===== src/rtl/uc_irq_if.sv =====
// Bus between program memory / datapath and the interrupt-capable control unit.
// The slave side is the control unit; the master side feeds it instructions,
// flags and interrupt lines and consumes the decoded controls.
interface uc_irq_if #(
  parameter int N_IRQ = 2,
  parameter int AW    = 10
);
  logic [15:0]      opcode;
  logic             z;
  logic [N_IRQ-1:0] intr;

  logic             s_inc;
  logic             we3;
  logic             wez;
  logic             pop;
  logic             push;
  logic             s_stack;
  logic             we4;
  logic             we_out;
  logic             s_vec;
  logic [1:0]       s_inm;
  logic [1:0]       s_in;
  logic [1:0]       s_out;
  logic [2:0]       op_alu;
  logic [AW-1:0]    vec_addr;
  logic [N_IRQ-1:0] irq_ack;
  logic             in_isr;

  modport master (
    output opcode, z, intr,
    input  s_inc, we3, wez, pop, push, s_stack, we4, we_out, s_vec,
    input  s_inm, s_in, s_out, op_alu, vec_addr, irq_ack, in_isr
  );

  modport slave (
    input  opcode, z, intr,
    output s_inc, we3, wez, pop, push, s_stack, we4, we_out, s_vec,
    output s_inm, s_in, s_out, op_alu, vec_addr, irq_ack, in_isr
  );
endinterface


===== src/rtl/uc_irq.sv =====
// Control unit for the single-cycle CPU: combinational opcode decode plus a
// small interrupt sequencer (edge-detected requests, fixed priority, vectored
// entry through the return stack, global enable and RETI).
module uc_irq #(
  parameter int          N_IRQ      = 2,
  parameter int          AW         = 10,
  parameter int unsigned VEC_BASE   = 'h3C0,
  parameter int unsigned VEC_STRIDE = 4
) (
  input  logic    clk,
  input  logic    rst_n,
  uc_irq_if.slave bus
);

  localparam int SELW = (N_IRQ > 1) ? $clog2(N_IRQ) : 1;

  localparam logic [5:0] F_EI   = 6'b101101;
  localparam logic [5:0] F_DI   = 6'b101110;
  localparam logic [5:0] F_RETI = 6'b101111;

  typedef enum logic [1:0] {RUN, ENTRY, ISR} state_e;

  state_e            state_q, state_d;
  logic [N_IRQ-1:0]  intr_q;
  logic [N_IRQ-1:0]  pend_q, pend_d;
  logic              ie_q, ie_d;
  logic              in_isr_q, in_isr_d;
  logic [SELW-1:0]   sel_q, sel_d;

  logic [5:0]        f;
  logic [N_IRQ-1:0]  rise;
  logic [SELW-1:0]   win_id;

  logic              dec_s_inc, dec_we3, dec_wez, dec_pop, dec_push;
  logic              dec_s_stack, dec_we4, dec_we_out;
  logic [1:0]        dec_s_inm, dec_s_in, dec_s_out;
  logic [2:0]        dec_op_alu;

  logic              unused_ok;

  assign f         = bus.opcode[15:10];
  assign rise      = bus.intr & ~intr_q;
  assign unused_ok = ^bus.opcode[7:0];

  // Plain instruction decode; anything not listed behaves as a NOP.
  always_comb begin
    dec_s_inc   = 1'b1;
    dec_we3     = 1'b0;
    dec_wez     = 1'b0;
    dec_pop     = 1'b0;
    dec_push    = 1'b0;
    dec_s_stack = 1'b0;
    dec_we4     = 1'b0;
    dec_we_out  = 1'b0;
    dec_s_inm   = 2'b00;
    dec_s_in    = 2'b00;
    dec_s_out   = 2'b00;
    dec_op_alu  = 3'b000;
    casez (f)
      6'b0?????: begin
        dec_we3    = 1'b1;
        dec_wez    = 1'b1;
        dec_op_alu = bus.opcode[14:12];
      end
      6'b1000??: begin
        dec_we3   = 1'b1;
        dec_s_inm = 2'b01;
      end
      6'b100100: dec_s_inc = 1'b0;
      6'b100101: dec_s_inc = ~bus.z;
      6'b100110: dec_s_inc = bus.z;
      6'b101000, 6'b101111: begin
        dec_s_inc   = 1'b0;
        dec_pop     = 1'b1;
        dec_s_stack = 1'b1;
      end
      6'b101001: begin
        dec_s_inc = 1'b0;
        dec_push  = 1'b1;
      end
      6'b101010: begin
        dec_we3   = 1'b1;
        dec_s_inm = 2'b11;
        dec_s_in  = bus.opcode[9:8];
      end
      6'b101011: dec_we_out = 1'b1;
      6'b101100: begin
        dec_we_out = 1'b1;
        dec_s_out  = 2'b01;
      end
      6'b1110??: dec_we4 = 1'b1;
      6'b1111??: begin
        dec_we3   = 1'b1;
        dec_s_inm = 2'b10;
      end
      default: ;
    endcase
  end

  // Pick the lowest-numbered pending line.
  always_comb begin
    win_id = '0;
    for (int i = N_IRQ - 1; i >= 0; i--) begin
      if (pend_q[i]) win_id = SELW'(i);
    end
  end

  // Sequencer next state: enable/ISR flags, pending set/clear and FSM moves.
  always_comb begin
    state_d  = state_q;
    pend_d   = pend_q;
    ie_d     = ie_q;
    in_isr_d = in_isr_q;
    sel_d    = sel_q;
    case (state_q)
      RUN, ISR: begin
        if (f == F_EI) ie_d = 1'b1;
        if (f == F_DI) ie_d = 1'b0;
        if (f == F_RETI) begin
          ie_d     = 1'b1;
          in_isr_d = 1'b0;
        end
        if (state_q == RUN) begin
          if (ie_q && (|pend_q) && (f != F_DI)) begin
            state_d = ENTRY;
            sel_d   = win_id;
          end
        end else if (f == F_RETI) begin
          state_d = RUN;
        end
      end
      ENTRY: begin
        for (int i = 0; i < N_IRQ; i++) begin
          if (sel_q == SELW'(i)) pend_d[i] = 1'b0;
        end
        ie_d     = 1'b0;
        in_isr_d = 1'b1;
        state_d  = ISR;
      end
      default: state_d = RUN;
    endcase
    pend_d = pend_d | rise;
  end

  // Output mux: ENTRY replaces the fetched instruction with a vectored call.
  always_comb begin
    bus.s_inc   = dec_s_inc;
    bus.we3     = dec_we3;
    bus.wez     = dec_wez;
    bus.pop     = dec_pop;
    bus.push    = dec_push;
    bus.s_stack = dec_s_stack;
    bus.we4     = dec_we4;
    bus.we_out  = dec_we_out;
    bus.s_vec   = 1'b0;
    bus.s_inm   = dec_s_inm;
    bus.s_in    = dec_s_in;
    bus.s_out   = dec_s_out;
    bus.op_alu  = dec_op_alu;
    bus.irq_ack = '0;
    if (state_q == ENTRY) begin
      bus.s_inc   = 1'b0;
      bus.we3     = 1'b0;
      bus.wez     = 1'b0;
      bus.pop     = 1'b0;
      bus.push    = 1'b1;
      bus.s_stack = 1'b0;
      bus.we4     = 1'b0;
      bus.we_out  = 1'b0;
      bus.s_vec   = 1'b1;
      bus.s_inm   = 2'b00;
      bus.s_in    = 2'b00;
      bus.s_out   = 2'b00;
      bus.op_alu  = 3'b000;
      for (int i = 0; i < N_IRQ; i++) begin
        bus.irq_ack[i] = (sel_q == SELW'(i));
      end
    end
  end

  assign bus.in_isr   = in_isr_q;
  assign bus.vec_addr = AW'(VEC_BASE) + AW'(AW'(sel_q) * AW'(VEC_STRIDE));

  // State registers; intr_q resets high so lines held high through reset never request.
  always_ff @(posedge clk or negedge rst_n) begin
    if (!rst_n) begin
      state_q  <= RUN;
      intr_q   <= '1;
      pend_q   <= '0;
      ie_q     <= 1'b0;
      in_isr_q <= 1'b0;
      sel_q    <= '0;
    end else begin
      state_q  <= state_d;
      intr_q   <= bus.intr;
      pend_q   <= pend_d;
      ie_q     <= ie_d;
      in_isr_q <= in_isr_d;
      sel_q    <= sel_d;
    end
  end

endmodule


===== src/flat_wrapper.sv =====
// flat-port wrapper written by rule: the top's interface ports become plain ports
module uc_irq_flat 
#(
  parameter int          N_IRQ      = 2,
  parameter int          AW         = 10,
  parameter int unsigned VEC_BASE   = 'h3C0,
  parameter int unsigned VEC_STRIDE = 4
)
  (clk, rst_n, bus_opcode, bus_z, bus_intr, bus_s_inc, bus_we3, bus_wez, bus_pop, bus_push, bus_s_stack, bus_we4, bus_we_out, bus_s_vec, bus_s_inm, bus_s_in, bus_s_out, bus_op_alu, bus_vec_addr, bus_irq_ack, bus_in_isr);
  uc_irq_if #(.N_IRQ(N_IRQ), .AW(AW)) bus_i ();
  input  logic clk;
  input  logic rst_n;
  input wire logic [$bits(bus_i.opcode)-1:0] bus_opcode;
  input wire logic [$bits(bus_i.z)-1:0] bus_z;
  input wire logic [$bits(bus_i.intr)-1:0] bus_intr;
  output wire logic [$bits(bus_i.s_inc)-1:0] bus_s_inc;
  output wire logic [$bits(bus_i.we3)-1:0] bus_we3;
  output wire logic [$bits(bus_i.wez)-1:0] bus_wez;
  output wire logic [$bits(bus_i.pop)-1:0] bus_pop;
  output wire logic [$bits(bus_i.push)-1:0] bus_push;
  output wire logic [$bits(bus_i.s_stack)-1:0] bus_s_stack;
  output wire logic [$bits(bus_i.we4)-1:0] bus_we4;
  output wire logic [$bits(bus_i.we_out)-1:0] bus_we_out;
  output wire logic [$bits(bus_i.s_vec)-1:0] bus_s_vec;
  output wire logic [$bits(bus_i.s_inm)-1:0] bus_s_inm;
  output wire logic [$bits(bus_i.s_in)-1:0] bus_s_in;
  output wire logic [$bits(bus_i.s_out)-1:0] bus_s_out;
  output wire logic [$bits(bus_i.op_alu)-1:0] bus_op_alu;
  output wire logic [$bits(bus_i.vec_addr)-1:0] bus_vec_addr;
  output wire logic [$bits(bus_i.irq_ack)-1:0] bus_irq_ack;
  output wire logic [$bits(bus_i.in_isr)-1:0] bus_in_isr;
  assign bus_i.opcode = bus_opcode;
  assign bus_i.z = bus_z;
  assign bus_i.intr = bus_intr;
  assign bus_s_inc = bus_i.s_inc;
  assign bus_we3 = bus_i.we3;
  assign bus_wez = bus_i.wez;
  assign bus_pop = bus_i.pop;
  assign bus_push = bus_i.push;
  assign bus_s_stack = bus_i.s_stack;
  assign bus_we4 = bus_i.we4;
  assign bus_we_out = bus_i.we_out;
  assign bus_s_vec = bus_i.s_vec;
  assign bus_s_inm = bus_i.s_inm;
  assign bus_s_in = bus_i.s_in;
  assign bus_s_out = bus_i.s_out;
  assign bus_op_alu = bus_i.op_alu;
  assign bus_vec_addr = bus_i.vec_addr;
  assign bus_irq_ack = bus_i.irq_ack;
  assign bus_in_isr = bus_i.in_isr;
  uc_irq #(.N_IRQ(N_IRQ), .AW(AW), .VEC_BASE(VEC_BASE), .VEC_STRIDE(VEC_STRIDE)) u_core (.clk(clk), .rst_n(rst_n), .bus(bus_i));
endmodule

===== config.mk =====
export PLATFORM = ihp-sg13g2
export DESIGN_NAME = uc_irq_flat
export DESIGN_NICKNAME = d
export VERILOG_FILES = /design/src/rtl/uc_irq_if.sv /design/src/rtl/uc_irq.sv /design/src/flat_wrapper.sv
export SDC_FILE = /design/constraint.sdc
export NUM_CORES = 1
export LEC_CHECK = 0
export ABC_AREA = 1
export BUFFER_PORTS_ARGS = -buffer_cell sg13g2_buf_2
export CAP_MARGIN = 0
export CORE_AREA = 18 18 81 84
export DETAILED_ROUTE_END_ITERATION = 12
export DIE_AREA = 0 0 99 102
export MAX_ROUTING_LAYER = Metal4
export PLACE_DENSITY = 0.58
export RECOVER_POWER = 50
export SLEW_MARGIN = 0
export SYNTH_ARGS = -nofsm -noshare
export SYNTH_HDL_FRONTEND = slang
export SYNTH_SLANG_ARGS = --single-unit

===== constraint.sdc =====
create_clock -name clk -period 1.15 [get_ports clk]
set_clock_uncertainty 0.2 [all_clocks]
set_input_delay 0.115 -clock clk [delete_from_list [all_inputs] [get_ports clk]]
set_output_delay 0.115 -clock clk [all_outputs]
set_load 0.05 [all_outputs]

==> results.yml, run 1 <==
placement:
  place_congestion: 0.593
  placed_cells: 143
  pre_cts_slack_ns: 0.0274
  hpwl_microns: 2560
  numPortBuffers: 33
worst_setup_path:
  path_delay_family: "buffers and inverters"
  critPathKind: "register to output pin"
  crit_fanout: 5
  reg2regPathDepth: 8
  cp.required_ns: 0.83
  regToRegStartpoint: "u_core.state_q[0]$_DFFE_PN0P_"
  critical_path.cell_chain: "inv_4, nor2_2, buf_2, nor2_2, inv_2, nand3_1, buf_8"
  worstSetupEndpoint: "bus_we3"
  max_stage_delay_ns: 0.21
  arrival_ns: 0.95
  crit_cells: 7
  critPathMostFrequentCell: "nor2_2"
  worstSetupStartpoint: "u_core.state_q[0]$_DFFE_PN0P_"
  rrSetupSlack_ns: 0.08
  slowest_stage: "dfrbpq_2"
  startpoint_type: "register"
  regToRegEndpoint: "u_core.pend_q[1]$_DFF_PN0_"
  crit_path_end_kind: "output pin"
  worstPathBufferInverterCount: 4
run_status:
  status: "finished, violations left"
  violations: "setup timing"
synth:
  synth_cell_types: 22
  synth-compound-area-share_pct: 5.73
  seq_area_frac_synth_pct: 34.8
  synth_xor_area_share_pct: 0
  synth_comb_area_leader: "simple AND/OR/NAND/NOR gates"
  avgSynthCellArea_sq_um: 11.6
  synth_area_sq_um: 1270
  netlist_instances: 109
  muxShareOfSynthArea_pct: 0
  yosys.area_share.simple_pct: 39.0
  yosys_warnings: 1
  synth_ff_type: "dfrbpq_1"
  ys_seq_elements: 9
sta:
  holdWs_ns: 0.0290
  drv_slew: 0
  tightest_slew_ns: 0.221
  worst_slack_ns: -0.115
  max_freq_mhz: 790
  drv_fanout: 0
  final.setup.tns_ns: -0.626
  fin_crit_sh_pct: 110
  finalSetupViolations: 14
  fin_crit_ns: 1.27
  hold_viol: 0
  slew_headroom_pct: 91.2
  rsz0062_at_grt: "yes"
floorplanning:
  die_h_microns: 102
  initial_core_util_pct: 31.6
  die_area_sq_um: 10100
  nWellTaps: 0
  coreArea_sq_um: 4010
  die_w_microns: 99
  rows: 17
  ios: 52
finish:
  drive_above_1_share_pct: 41.7
  fillCellCount: 257
  diodes: 0
  nNetsFinal: 185
  synthToLayoutAreaGrowth_pct: 64.6
  fin_cells: 163
  layout_common_cells: "buf_2, buf_8, inv_1"
clock_network:
  clkTransAtPathRegs_ns: 0.06
  htree_levels: 1
  cts.sinks: 9
  tritoncts: "done"
  insertion_delay_ns: 0.16
  numCtsBuffers: 3
  cts.path.max_buffers: 2
  cts_root_buf: "buf_2"
pwr:
  ir_worst_vdd_uv: 7850
  leakage_nw: 137
  powerDensity_nw_per_um2: 691
grt:
  grt_max_degree: 7
  grt_pass1_wl_microns: 5180
  gr-total-overflow: 0
  grt_usage_pct: 6.42
  grt_pass1_vias: 821
  antenna_found_initial: 0
route:
  wl_microns: 3370
  vias_per_cell: 4.70
  post_drt_wl_per_cell_microns: 20.7
  ant_nets: 0
  vias: 766
  firstDrtPassIters: 4
  top_layer_used: "Metal4"
  metal2Wirelength_microns: 1960
  wl_metal3_microns: 1390
  drc_errors: 0
  drtIter0Drc: 31
  wl_metal4_microns: 23
worst_hold_path:
  hold_class: "input port to register"
  hold_path_depth: 4
run:
  maxCapViolCount: 0
-- synth_stat cells, drive strengths merged, types with 2 or more instances --
master	number	area, sq um
nand2b	2	18.1
nor2b	2	18.1
nor4	2	32.7
nand3	10	90.7
nor2	14	112
nand2	19	156
a21oi	3	27.2
inv	21	134
and2	2	18.1
buf	13	111
nor3	4	36.3
o21ai	5	45.4
dfrbpq	9	441
-- per-stage QoR --
stage                     util, %  area, sq um  power, mW
after floorplan                 -         1340      0.979
after global placement       39.2         1570       1.10
after detailed placement     39.2         1570       1.11
after CTS                    50.0         2000       1.41
after global routing         52.0         2080       1.51
final                        52.0         2080       1.44
-- report_power, final --
group / internal (mW) / total [mW] / switching (mW)
combinational: 0.306 / 0.726 / 0.420
clock: 0.0544 / 0.123 / 0.0685
sequential: 0.553 / 0.592 / 0.0390
total: 0.913 / 1.44 / 0.527
-- area by class of cell --
type	count	area, sq um	area share (%)
clock buffer	3	27.2	1.31
inverter	21	134	6.44
timing repair buffer	55	769	36.9
sequential	9	445	21.3
tie	10	72.6	3.48
multi-input combinational	64	631	30.3
clock inverter	1	5.44	0.261
-- repair_timing --
action | in CTS | in global routing
setup buffers | 10 | 4
hold buffers | 3 | 0
gates resized for setup | 42 | 8
endpoints found under the hold margin | 8 | 0
setup endpoints to repair | 14 | 19
pin swaps | 3 | 3
-- flip-flops by register name, indices dropped and copies added, names as in the netlist --
register           flops
u_core.intr_q          2
u_core.pend_q          2
u_core.state_q         2
u_core.bus.in_isr      1
u_core.sel_q           1
u_core.ie_q            1
-- cell families after synthesis --
| group | count (synthesis) |
|---|---|
| flip-flops | 9 |
| buffers and inverters | 34 |
| other | 2 |
| AND/OR/NAND/NOR | 56 |
| AO/OA/AOI/OAI | 8 |
-- routing by layer --
metal   vias up  GRT usage (%)
Metal5        -              -
Metal2      331           12.6
Metal3        6           6.58
Metal1      429              -
Metal4        0              0
-- worst min path at each step --
stage | start | end | slack (ns)
2_1_floorplan | bus_intr[0] | u_core.intr_q[0]$_DFF_PN1_ | -0.03
3_3_place_gp | bus_intr[1] | u_core.intr_q[1]$_DFF_PN1_ | 0.03
3_5_place_dp | bus_intr[1] | u_core.intr_q[1]$_DFF_PN1_ | 0.03
4_1_cts | bus_opcode[11] | u_core.ie_q$_DFFE_PN0P_ | 0.03
5_1_grt | bus_opcode[11] | u_core.ie_q$_DFFE_PN0P_ | 0.03
6_report | bus_opcode[11] | u_core.ie_q$_DFFE_PN0P_ | 0.03
-- worst min-delay path, stage by stage --
cell      delay (ns)
buf_2           0.07
nand2_2         0.07
nand2b_1        0.05
nand2_1         0.05
Power figures use the tool's default switching activity.
==> inputs of run 2 (changes only) <==
- CAP_MARGIN: 0 -> 10
- clock period: 1.15 -> 1.3 ns (I/O delays scaled with it)
==> results.yml, run 2 (synthesis gave the netlist of run 1 again) <==
sta:
  drv_fanout: 0
  drv_slew: 0
  fin_crit_sh_pct: 98.5
  max_freq_mhz: 781
  holdWs_ns: 0.0475
  slew_headroom_pct: 91.0
  tightest_slew_ns: 0.225
  fin_crit_ns: 1.28
  finalSetupViolations: 0
  hold_viol: 0
  final.setup.tns_ns: 0
  rsz0062_at_grt: "yes"
  worst_slack_ns: 0.0194
clock_network:
  clkTransAtPathRegs_ns: 0.05
  numCtsBuffers: 3
  cts.sinks: 9
  cts.path.max_buffers: 2
  htree_levels: 1
  insertion_delay_ns: 0.16
  tritoncts: "done"
  cts_root_buf: "buf_2"
floorplanning:
  die_w_microns: 99
  rows: 17
  nWellTaps: 0
  coreArea_sq_um: 4010
  initial_core_util_pct: 31.6
  die_area_sq_um: 10100
  die_h_microns: 102
  ios: 52
finish:
  top_regs: "u_core.intr_q: 2 flops, u_core.pend_q: 2 flops, u_core.state_q: 2 flops"
  layout_commonest_cell: "buf_2"
  layout_common_cells: "buf_2, inv_1, nand2_1"
  drive_above_1_share_pct: 36.1
  diodes: 0
  nNetsFinal: 169
  synthToLayoutAreaGrowth_pct: 30.1
worst_hold_path:
  hold-path-endpoint: "u_core.ie_q$_DFFE_PN0P_"
  hold_class: "input port to register"
  hold_path_depth: 4
  worstHoldStart: "bus_opcode[11]"
worst_setup_path:
  cp.required_ns: 0.97
  path_delay_family: "buffers and inverters"
  regToRegEndpoint: "u_core.sel_q$_DFFE_PN0P_"
  regToRegStartpoint: "u_core.state_q[1]$_DFFE_PN0P_"
  slowest_stage: "dfrbpq_2"
  critical_path.cell_chain: "inv_4, nor2_2, buf_4, a21oi_1, nand2_1, nand2_1, buf_2"
  crit_path_end_kind: "output pin"
  arrival_ns: 0.95
  critPathMostFrequentCell: "nand2_1"
  critPathKind: "register to output pin"
  worstPathBufferInverterCount: 3
  reg2regPathDepth: 4
  rrSetupSlack_ns: 0.40
  crit_fanout: 6
  startpoint_type: "register"
  max_stage_delay_ns: 0.21
grt:
  grt_pass1_vias: 766
  grt_max_degree: 9
  grt_usage_pct: 5.51
  antenna_found_initial: 0
  grt_pass1_wl_microns: 4540
  gr-total-overflow: 0
route:
  post_drt_wl_per_cell_microns: 20.2
  firstDrtPassIters: 4
  ant_nets: 0
  vias_per_cell: 4.82
  vias: 708
  wl_microns: 2970
  drc_errors: 0
  drtIter0Drc: 38
placement:
  hpwl_microns: 2540
  pre_cts_slack_ns: 0.134
  place_congestion: 0.593
  numPortBuffers: 33
pwr:
  powerDensity_nw_per_um2: 661
  leakage_nw: 153
  ir_worst_vdd_uv: 14600
run:
  maxCapViolCount: 0
run_status:
  status: "complete, no violations"
[run 2: how the worst max path moves through the flow]
stage / from / depth (start not counted) / slack (ns) / to
after floorplan: u_core.state_q[0]$_DFFE_PN0P_ / 5 / -0.06 / bus_we_out
after global placement: u_core.state_q[0]$_DFFE_PN0P_ / 7 / 0.14 / bus_s_inc
after detailed placement: u_core.state_q[0]$_DFFE_PN0P_ / 7 / 0.13 / bus_s_inc
after CTS: u_core.state_q[0]$_DFFE_PN0P_ / 7 / -0.004 / bus_s_inc
after global routing: u_core.state_q[0]$_DFFE_PN0P_ / 7 / -0.05 / bus_s_inc
final: u_core.state_q[0]$_DFFE_PN0P_ / 7 / 0.02 / bus_s_inc
[run 2: per-stage QoR]
step                utilization, %  power (mW)  area (sq um)  instances
floorplan                        -       0.866          1340        117
global placement              38.4       0.965          1540        139
detailed placement            38.4       0.967          1540        139
CTS                           40.5        1.08          1620        146
global route                  41.1        1.15          1650        147
finish                        41.1        1.09          1650        147
[run 2: power by group]
part           internal, mW  switching, mW  total (mW)
logic                 0.138          0.325       0.464
registers             0.486         0.0337       0.520
clock network        0.0481         0.0580       0.106
total                 0.672          0.417        1.09
[run 2: layout make-up]
class	instances	area (sq um)
repair buffers	39	385
multi-input cells	64	577
tie cells	10	72.6
flip-flops and latches	9	443
inverters	21	138
clock buffers	3	27.2
fillers	274	2360
clock inverters	1	5.44
[run 2: timing repair]
item	CTS	global route
resized for setup	1	4
pin swaps	0	1
hold buffers	3	0
endpoints found under the hold margin	5	0
setup buffers	0	1
endpoints found under the setup margin	2	10
[run 2: worst reg2reg max path, stage delays in order, from the launching register on]
cell and delay (ns):
dfrbpq_1 0.20, nor3_1 0.15, nand3_1 0.13, nand2_1 0.05
nand2_1 0.05
[run 2: metal layers]
metal | share of wire (%) | wire [microns] | vias up | global-route usage (%)
Metal5 | 0 | 0 | - | -
Metal4 | 0.27 | 8 | 0 | 0
Metal3 | 52 | 1550 | 2 | 7.28
Metal2 | 47 | 1410 | 307 | 8.79
Metal1 | - | - | 399 | -
==> inputs of run 3 (changes only) <==
- CTS_BUF_LIST: not set -> sg13g2_buf_16
- TNS_END_PERCENT: not set -> 1
- clock period: 1.3 -> 1.55 ns (I/O delays scaled with it)
==> results.yml, run 3 (synthesis gave the netlist of run 1 again) <==
run_status:
  status: "complete, no violations"
sta:
  rsz0062_at_grt: "no"
  drv_slew: 0
  finalSetupViolations: 0
  hold_viol: 0
  slew_headroom_pct: 91.0
  max_freq_mhz: 743
  final.setup.tns_ns: 0
  fin_crit_sh_pct: 86.9
  tightest_slew_ns: 0.226
  drv_fanout: 0
  fin_crit_ns: 1.35
worst_hold_path:
  worstHoldStart: "u_core.intr_q[0]$_DFF_PN1_"
  hold_class: "register to register"
clock_network:
  cts_setup_buffers: 0
  numCtsBuffers: 3
  cts.path.max_buffers: 2
  insertion_delay_ns: 0.12
  cts_resized: 0
  tritoncts: "done"
  cts_root_buf: "buf_16"
  htree_levels: 1
  clkTransAtPathRegs_ns: 0.02
  cts.sinks: 9
route:
  vias_per_cell: 4.82
  ant_nets: 0
  post_drt_wl_per_cell_microns: 20.3
  drtIter0Drc: 47
  wl_metal3_microns: 1530
  vias: 704
  drc_errors: 0
  wl_microns: 2970
  firstDrtPassIters: 4
  metal2Wirelength_microns: 1430
  wl_metal4_microns: 7
  top_layer_used: "Metal4"
worst_setup_path:
  critical_path.cell_chain: "inv_1, nor2_2, buf_1, a21oi_1, nand2_1, nand2_1, buf_2"
  startpoint_type: "register"
  regToRegStartpoint: "u_core.state_q[0]$_DFFE_PN0P_"
  path_delay_family: "buffers and inverters"
  max_stage_delay_ns: 0.19
  worstPathBufferInverterCount: 3
  cp.required_ns: 1.19
  worstSetupStartpoint: "u_core.state_q[0]$_DFFE_PN0P_"
  crit_path_end_kind: "output pin"
  slowest_stage: "dfrbpq_1"
  arrival_ns: 0.99
  rrSetupSlack_ns: 0.55
  critPathKind: "register to output pin"
  critPathMostFrequentCell: "nand2_1"
  crit_fanout: 6
grt:
  grt_max_degree: 9
  grt_usage_pct: 5.87
  grt_pass1_vias: 779
  antenna_found_initial: 0
  gr-total-overflow: 0
  grt_pass1_wl_microns: 4760
pwr:
  ir_worst_vdd_uv: 9690
  powerDensity_nw_per_um2: 684
  finalPower_mw: 1.16
  leakage_nw: 153
floorplanning:
  initial_core_util_pct: 31.6
  die_w_microns: 99
  coreArea_sq_um: 4010
  ios: 52
  nWellTaps: 0
  die_h_microns: 102
  rows: 17
  die_area_sq_um: 10100
finish:
  layout_common_cells: "buf_2, inv_1, nand2_1"
  layout_commonest_cell: "buf_2"
  diodes: 0
  top_regs: "u_core.intr_q: 2 flops, u_core.pend_q: 2 flops, u_core.state_q: 2 flops"
  synthToLayoutAreaGrowth_pct: 33.8
  nNetsFinal: 168
  drive_above_1_share_pct: 28.1
placement:
  hpwl_microns: 2540
  place_congestion: 0.606
  numPortBuffers: 33
run:
  maxCapViolCount: 0
run 3: cell types whose count changed in the layout (fill, tap and decap cells not counted), sizes merged:
cell | before | now
buf | 39 | 38
run 3: worst paths after layout:
check / depth (start not counted) / to
worst max-delay path: 7 / bus_s_inc
worst min-delay path: 2 / u_core.pend_q[0]$_DFF_PN0_
worst max register to register: 5 / u_core.pend_q[0]$_DFF_PN0_
worst min register to register: 2 / u_core.pend_q[0]$_DFF_PN0_
max in group asynchronous: 3 / u_core.ie_q$_DFFE_PN0P_
min in group asynchronous: 2 / u_core.intr_q[1]$_DFF_PN1_
run 3: metal layers:
metal | track usage (%) | vias up
Metal1 | - | 395
Metal2 | 9.78 | 305
Metal3 | 7.43 | 4
Metal4 | 0 | 0
Metal5 | - | -
run 3: worst register-to-register path, delay by kind of cell (launching register included):
family	cells	stage delay, ns
DFF	1	0.19
buffers and inverters	2	0.18
and+or+nand+nor	2	0.24
AOI/OAI and AO/OA	1	0.07
run 3: repair_timing:
| action | 4_1_cts | 5_1_grt |
|---|---|---|
| hold endpoints to repair | 4 | 0 |
| hold buffers | 3 | 0 |
| endpoints found under the setup margin | 0 | 0 |
run 3: report_power, final:
group	internal [mW]	switching, mW
combinational	0.0954	0.269
sequential	0.409	0.0256
clock	0.283	0.0779
run 3: metrics by stage:
step	hold slack [ns]	instance area [sq um]	util, %	worst slack [ns]	cells
detailed placement	0.0656	1530	38.1	0.344	139
global route	0.0964	1690	42.3	0.0701	146
floorplan	0.00584	1320	-	0.0174	117
finish	0.0717	1690	42.3	0.204	146
CTS	0.0708	1720	42.9	0.206	146
global placement	0.0650	1530	38.1	0.339	139
run 3: area by class of cell:
| cell class | count | area, sq um |
|---|---|---|
| Fill cell | 267 | 2320 |
| Multi-Input combinational cell | 64 | 559 |
| Sequential cell | 9 | 441 |
| Timing Repair Buffer | 38 | 352 |
| Clock buffer | 3 | 136 |
| Inverter | 21 | 129 |
| Tie cell | 10 | 72.6 |
| Clock inverter | 1 | 5.44 |
